`src/rtl/universal_deserializer_if.sv`:
```
// Serial-in / parallel-out bus for universal_deserializer.
// slave = deserializer side, master = link driver plus parallel consumer.
interface universal_deserializer_if #(
    parameter int WIDTH = 4
);
    logic             sdin;
    logic             sdin_valid;
    logic             sdin_sof;
    logic             dir;
    logic [WIDTH-1:0] dout;
    logic             dout_valid;
    logic             dout_ready;
    logic             busy;
    logic             overflow;
    logic             parity_err;

    modport slave (
        input  sdin, sdin_valid, sdin_sof, dir, dout_ready,
        output dout, dout_valid, busy, overflow, parity_err
    );

    modport master (
        output sdin, sdin_valid, sdin_sof, dir, dout_ready,
        input  dout, dout_valid, busy, overflow, parity_err
    );
endinterface

```
`src/rtl/universal_deserializer.sv`:
```
// Rebuilds WIDTH-bit words from an MSB- or LSB-first serial stream into a one-word
// valid/ready holding register. Define UNIV_DESER_PARITY_EN to append a parity bit per word.
module universal_deserializer #(
    parameter int   WIDTH      = 4,
    parameter logic PARITY_ODD = 1'b0
) (
    input  logic                    clk,
    input  logic                    rst,
    universal_deserializer_if.slave bus
);

`ifdef UNIV_DESER_PARITY_EN
    localparam logic PARITY_EN = 1'b1;
    localparam int   NBITS     = WIDTH + 1;
`else
    localparam logic PARITY_EN = 1'b0;
    localparam int   NBITS     = WIDTH;
`endif
    localparam int            CW   = $clog2(NBITS);
    localparam logic [CW-1:0] LAST = CW'(NBITS - 1);

    logic [CW-1:0]    bit_cnt;
    logic [WIDTH-1:0] sr;
    logic             dir_q;
    logic             par_acc;
    logic [WIDTH-1:0] dout_q;
    logic             dout_valid_q;
    logic             overflow_q;
    logic             busy_q;
    logic             perr_q;

    logic [CW-1:0]    cnt_base;
    logic [CW-1:0]    cnt_next;
    logic             first;
    logic             dir_eff;
    logic [WIDTH-1:0] sr_shift;
    logic [WIDTH-1:0] sr_next;
    logic [WIDTH-1:0] word;
    logic             par_next;
    logic             perr_next;
    logic             complete;

    // NOTE: every always_comb output gets a value on every path, so no latch is inferred.
    always_comb begin
        cnt_base  = bus.sdin_sof ? '0 : bit_cnt;
        first     = (cnt_base == '0);
        dir_eff   = first ? bus.dir : dir_q;
        sr_shift  = dir_eff ? {bus.sdin, sr[WIDTH-1:1]} : {sr[WIDTH-2:0], bus.sdin};
        // The trailing parity bit is accumulated but never shifted into the data.
        sr_next   = (PARITY_EN && (cnt_base == LAST)) ? sr : sr_shift;
        word      = PARITY_EN ? sr : sr_shift;
        par_next  = (first ? 1'b0 : par_acc) ^ bus.sdin;
        perr_next = PARITY_EN && (par_next != PARITY_ODD);
        complete  = bus.sdin_valid && (cnt_base == LAST);
        cnt_next  = complete ? '0 : cnt_base + CW'(1);
    end

    // NOTE: sequential state uses non-blocking assignments so every register samples pre-edge values.
    always_ff @(posedge clk) begin
        if (rst) begin
            bit_cnt      <= '0;
            sr           <= '0;
            dir_q        <= 1'b0;
            par_acc      <= 1'b0;
            dout_q       <= '0;
            dout_valid_q <= 1'b0;
            overflow_q   <= 1'b0;
            busy_q       <= 1'b0;
            perr_q       <= 1'b0;
        end else begin
            if (bus.sdin_valid) begin
                bit_cnt <= cnt_next;
                sr      <= sr_next;
                dir_q   <= dir_eff;
                par_acc <= par_next;
                busy_q  <= (cnt_next != '0);
            end
            // A completing word replaces the held one only if the slot is free or drains now.
            if (complete) begin
                if (!dout_valid_q || bus.dout_ready) begin
                    dout_q       <= word;
                    perr_q       <= perr_next;
                    dout_valid_q <= 1'b1;
                end else begin
                    overflow_q   <= 1'b1;
                end
            end else if (dout_valid_q && bus.dout_ready) begin
                dout_valid_q <= 1'b0;
            end
        end
    end

    assign bus.dout       = dout_q;
    assign bus.dout_valid = dout_valid_q;
    assign bus.busy       = busy_q;
    assign bus.overflow   = overflow_q;
    assign bus.parity_err = perr_q & dout_valid_q;

endmodule

```
`src/flat_wrapper.sv`:
```
// flat-port wrapper written by rule: the top's interface ports become plain ports
module universal_deserializer_flat 
#(
    parameter int   WIDTH      = 4,
    parameter logic PARITY_ODD = 1'b0
)
  (clk, rst, bus_sdin, bus_sdin_valid, bus_sdin_sof, bus_dir, bus_dout_ready, bus_dout, bus_dout_valid, bus_busy, bus_overflow, bus_parity_err);
  universal_deserializer_if #(.WIDTH(WIDTH)) bus_i ();
  input  logic clk;
  input  logic rst;
  input wire logic [$bits(bus_i.sdin)-1:0] bus_sdin;
  input wire logic [$bits(bus_i.sdin_valid)-1:0] bus_sdin_valid;
  input wire logic [$bits(bus_i.sdin_sof)-1:0] bus_sdin_sof;
  input wire logic [$bits(bus_i.dir)-1:0] bus_dir;
  input wire logic [$bits(bus_i.dout_ready)-1:0] bus_dout_ready;
  output wire logic [$bits(bus_i.dout)-1:0] bus_dout;
  output wire logic [$bits(bus_i.dout_valid)-1:0] bus_dout_valid;
  output wire logic [$bits(bus_i.busy)-1:0] bus_busy;
  output wire logic [$bits(bus_i.overflow)-1:0] bus_overflow;
  output wire logic [$bits(bus_i.parity_err)-1:0] bus_parity_err;
  assign bus_i.sdin = bus_sdin;
  assign bus_i.sdin_valid = bus_sdin_valid;
  assign bus_i.sdin_sof = bus_sdin_sof;
  assign bus_i.dir = bus_dir;
  assign bus_i.dout_ready = bus_dout_ready;
  assign bus_dout = bus_i.dout;
  assign bus_dout_valid = bus_i.dout_valid;
  assign bus_busy = bus_i.busy;
  assign bus_overflow = bus_i.overflow;
  assign bus_parity_err = bus_i.parity_err;
  universal_deserializer #(.WIDTH(WIDTH), .PARITY_ODD(PARITY_ODD)) u_core (.clk(clk), .rst(rst), .bus(bus_i));
endmodule
```
`config.mk`:
```
export PLATFORM = ihp-sg13g2
export DESIGN_NAME = universal_deserializer_flat
export DESIGN_NICKNAME = d
export VERILOG_FILES = /design/src/rtl/universal_deserializer_if.sv /design/src/rtl/universal_deserializer.sv /design/src/flat_wrapper.sv
export SDC_FILE = /design/constraint.sdc
export NUM_CORES = 1
export LEC_CHECK = 0
export ABC_AREA = 1
export ABC_CLOCK_PERIOD_IN_PS = 900
export BUFFER_PORTS_ARGS = -buffer_cell sg13g2_buf_2
export CAP_MARGIN = 20
export CELL_PAD_IN_SITES_DETAIL_PLACEMENT = 1
export CELL_PAD_IN_SITES_GLOBAL_PLACEMENT = 1
export CORE_AREA = 22 22 85 88
export DETAILED_ROUTE_END_ITERATION = 7
export DIE_AREA = 0 0 107 110
export PLACE_DENSITY = 0.68
export SETUP_SLACK_MARGIN = 0.15
export SLEW_MARGIN = 20
export SYNTH_ARGS = -nofsm -noshare
export SYNTH_HDL_FRONTEND = slang
export SYNTH_SLANG_ARGS = --single-unit
```
`constraint.sdc`:
```
create_clock -name clk -period 0.9 [get_ports clk]
set_input_delay 0.18 -clock clk [delete_from_list [all_inputs] [get_ports clk]]
set_output_delay 0.18 -clock clk [all_outputs]
set_load 0.02 [all_outputs]
```
==> results.json <==
{
  "outcome": "completed",
  "timing.max_slew.rel_slack_pct": 94.90,
  "final_net_count": 134,
  "layout.cells.most_common": "sg13g2_buf_2",
  "ctsLongestPathBuffers": 2,
  "layout.filler_cells": 305,
  "cts_hold_buf": 0,
  "rsz0062_at_grt": "yes",
  "number_of_rows_created_at_floorplan": 17,
  "cp.arrival_ns": 0.91,
  "critical_path.top_delay_family": "simple AND/OR/NAND/NOR gates",
  "leakage_nw": 144.4,
  "initial_utilization_pct": 32.06,
  "critical_path.cell_chain": "nand2_1, nand3_1, buf_4, nand2_2, nand2_2, nand2_2, a21oi_1",
  "yosys_warnings": 1,
  "ioPinCount": 15,
  "critical-path-slowest-cell": "sg13g2_dfrbpq_2",
  "worst_skew_pair.late_latency_ns": 0.18,
  "crit_type": "reg2reg",
  "pins_over_their_slew_limit": 0,
  "mostFrequentLayoutCells": "sg13g2_buf_2 (18), sg13g2_tiehi (14), sg13g2_nand2_2 (13), sg13g2_dfrbpq_1 (12)",
  "core_area_um2": 4041,
  "tightestPinTransition_ns": 0.1278,
  "dr_total_vias": 620,
  "grt_usage_pct": 3.127,
  "route.detailed.drc": 0,
  "clock_sinks": 14,
  "final_layout_size_suffix_gt1_share_pct": 34.40,
  "buffering_stage_count_on_the_worst_path_with_inverters_included": 1,
  "fanout_violations": 0,
  "required_ns": 0.96,
  "synthesis.instances": 86,
  "setup-tns-final_ns": 0,
  "finalSetupViolCount": 0,
  "crit_path_max_fanout": 5,
  "ir_drop_mv": 3.994,
  "grt_first_pass_wirelength_mm": 3.974,
  "min_period_ns": 0.8499,
  "cap_viol_max_count": 0,
  "placement.setup.worst_slack_ns": -0.01342,
  "die_width_um": 107,
  "globalplace.congestion": 0.4739,
  "num_tap_cells": 0,
  "drtAntennaViolNets": 0,
  "flops_latches_synth": 14,
  "dp_hpwl_mm": 1.954,
  "number_of_antenna_violations_at_the_first_check_in_global_routing": 0,
  "pin_count_of_the_biggest_net_entering_global_routing": 9,
  "design.die.area_um2": 11770,
  "clkTransAtPathRegs_ns": 0.09,
  "final.setup.worst_slack_ns": 0.05008,
  "synth_area_um2": 1295,
  "cts_tree": "done",
  "die_height_um": 110,
  "numPortBuffers": 13,
  "startpoint_type": "register",
  "clk_root_buffer_cell": "sg13g2_buf_2",
  "synth_cell_type_count": 16,
  "report.final.hold_viol_count": 0,
  "power.total_mw": 1.218,
  "first_global_vias": 654,
  "dr.first_iter.drc_count": 15,
  "end_kind": "register",
  "area.growth.synth_to_final_pct": 28.71,
  "worst_clock_skew_ns": 0.006005,
  "grt_remaining_overflow": 0,
  "maxClockFrequency_ghz": 1.177,
  "timing.critical_path.slowest_cell_delay_ns": 0.23,
  "h-tree-depth": 1,
  "final_cycle_share_pct": 94.44,
  "power.density_nw_per_um2": 730.6,
  "totalWireLength_mm": 2.565,
  "synth_sequential_area_ratio_pct": 52.94,
  "min_path_type": "in2reg",
  "critical-path-top-cell-by-count": "sg13g2_nand2_2",
  "drt_first_pass_iters": 2,
  "final_routed_wire_length_divided_by_cell_count_um": 20.52,
  "syn_area_per_cell_um2": 15.06,
  "routed_vias_inst": 4.960,
  "n_antenna_cell": 0,
  "cts_buffers": 3
}
[flip-flops by register name, summed over array words and instances, names as in the netlist]
name                   count
u_core.bus.overflow        1
u_core.bit_cnt             2
u_core.bus.dout_valid      1
u_core.sr                  4
u_core.dir_q               1
u_core.bus.dout            4
u_core.bus.busy            1
[what timing repair did]
action | CTS | global route
pin swaps | 3 | 5
resized for setup | 11 | 3
setup endpoints to repair | 12 | 13
setup buffers | 3 | 4
endpoints found under the hold margin | 0 | 0
[worst register-to-register path: cells and delay by family, from the launching register on]
family / cells / stage delay (ns)
compound gates: 1 / 0.07
buf+inv: 1 / 0.10
simple gates: 5 / 0.32
flops: 1 / 0.23
[cell families (layout without fill, tap and decap cells)]
kind of cell / after synthesis / after routing / share of synthesized area [%]
flops: 14 / 14 / 52.94
simple gates: 35 / 35 / 24.65
buf+inv: 16 / 42 / 7.563
compound gates: 19 / 19 / 13.73
other cells: 2 / 15 / 1.120
[cell usage after synthesis]
cell type / n / area, µm²
sg13g2_dfrbpq_1: 14 / 685.8
sg13g2_a21oi_1: 12 / 108.9
sg13g2_inv_1: 12 / 65.32
sg13g2_nand2_1: 9 / 65.32
sg13g2_nand2_2: 9 / 97.98
sg13g2_nand2b_1: 7 / 63.50
sg13g2_o21ai_1: 6 / 54.43
sg13g2_nand3_1: 5 / 45.36
sg13g2_buf_1: 3 / 21.77
sg13g2_nor2_1: 3 / 21.77
sg13g2_a221oi_1: 1 / 14.52
sg13g2_inv_4: 1 / 10.89
sg13g2_nor2b_1: 1 / 9.072
sg13g2_nor3_2: 1 / 16.33
sg13g2_tiehi: 1 / 7.258
sg13g2_tielo: 1 / 7.258
[per-layer routing]
metal | wire length [µm] | GRT usage, % | vias to the layer above
Metal4 | 0 | 0 | 0
Metal2 | 1396 | 7.761 | 274
Metal5 | 0 | 0 | -
Metal1 | - | - | 346
Metal3 | 1168 | 5.032 | 0
[through the flow]
stage	utilization (%)	area [µm²]	hold slack (ns)	instances
floorplan	-	1390	0.2327	99
global placement	38.08	1539	0.2906	115
detailed placement	38.08	1539	0.2877	115
CTS	40.32	1629	0.1171	121
global route	41.27	1667	0.1134	125
finish	41.27	1667	0.1233	125
[area by class of cell]
type / instances / area [µm²] / area share [%]
flip-flops and latches: 14 / 689.5 / 41.35
multi-input cells: 54 / 538.9 / 32.32
repair buffers: 26 / 223.2 / 13.38
tie cells: 15 / 108.9 / 6.529
inverters: 13 / 79.83 / 4.788
clock buffers: 3 / 27.22 / 1.632
[worst paths after layout]
kind                       start               endpoint  slack [ns]  cells past startpoint
max            u_core.bit_cnt[0]     u_core.bus.dout[0]        0.05                      7
min reg2reg  u_core.bus.overflow    u_core.bus.overflow        0.31                      2
max reg2reg    u_core.bit_cnt[0]     u_core.bus.dout[0]        0.05                      7
min                          rst  u_core.bus.dout_valid        0.12                      2
[power breakdown]
group	total, mW	internal (mW)	switching, mW
combinational	0.146	0.0541	0.0917
sequential	0.874	0.864	0.0102
clock	0.198	0.0676	0.131
Note: power is estimated with default switching activity, not from simulation.
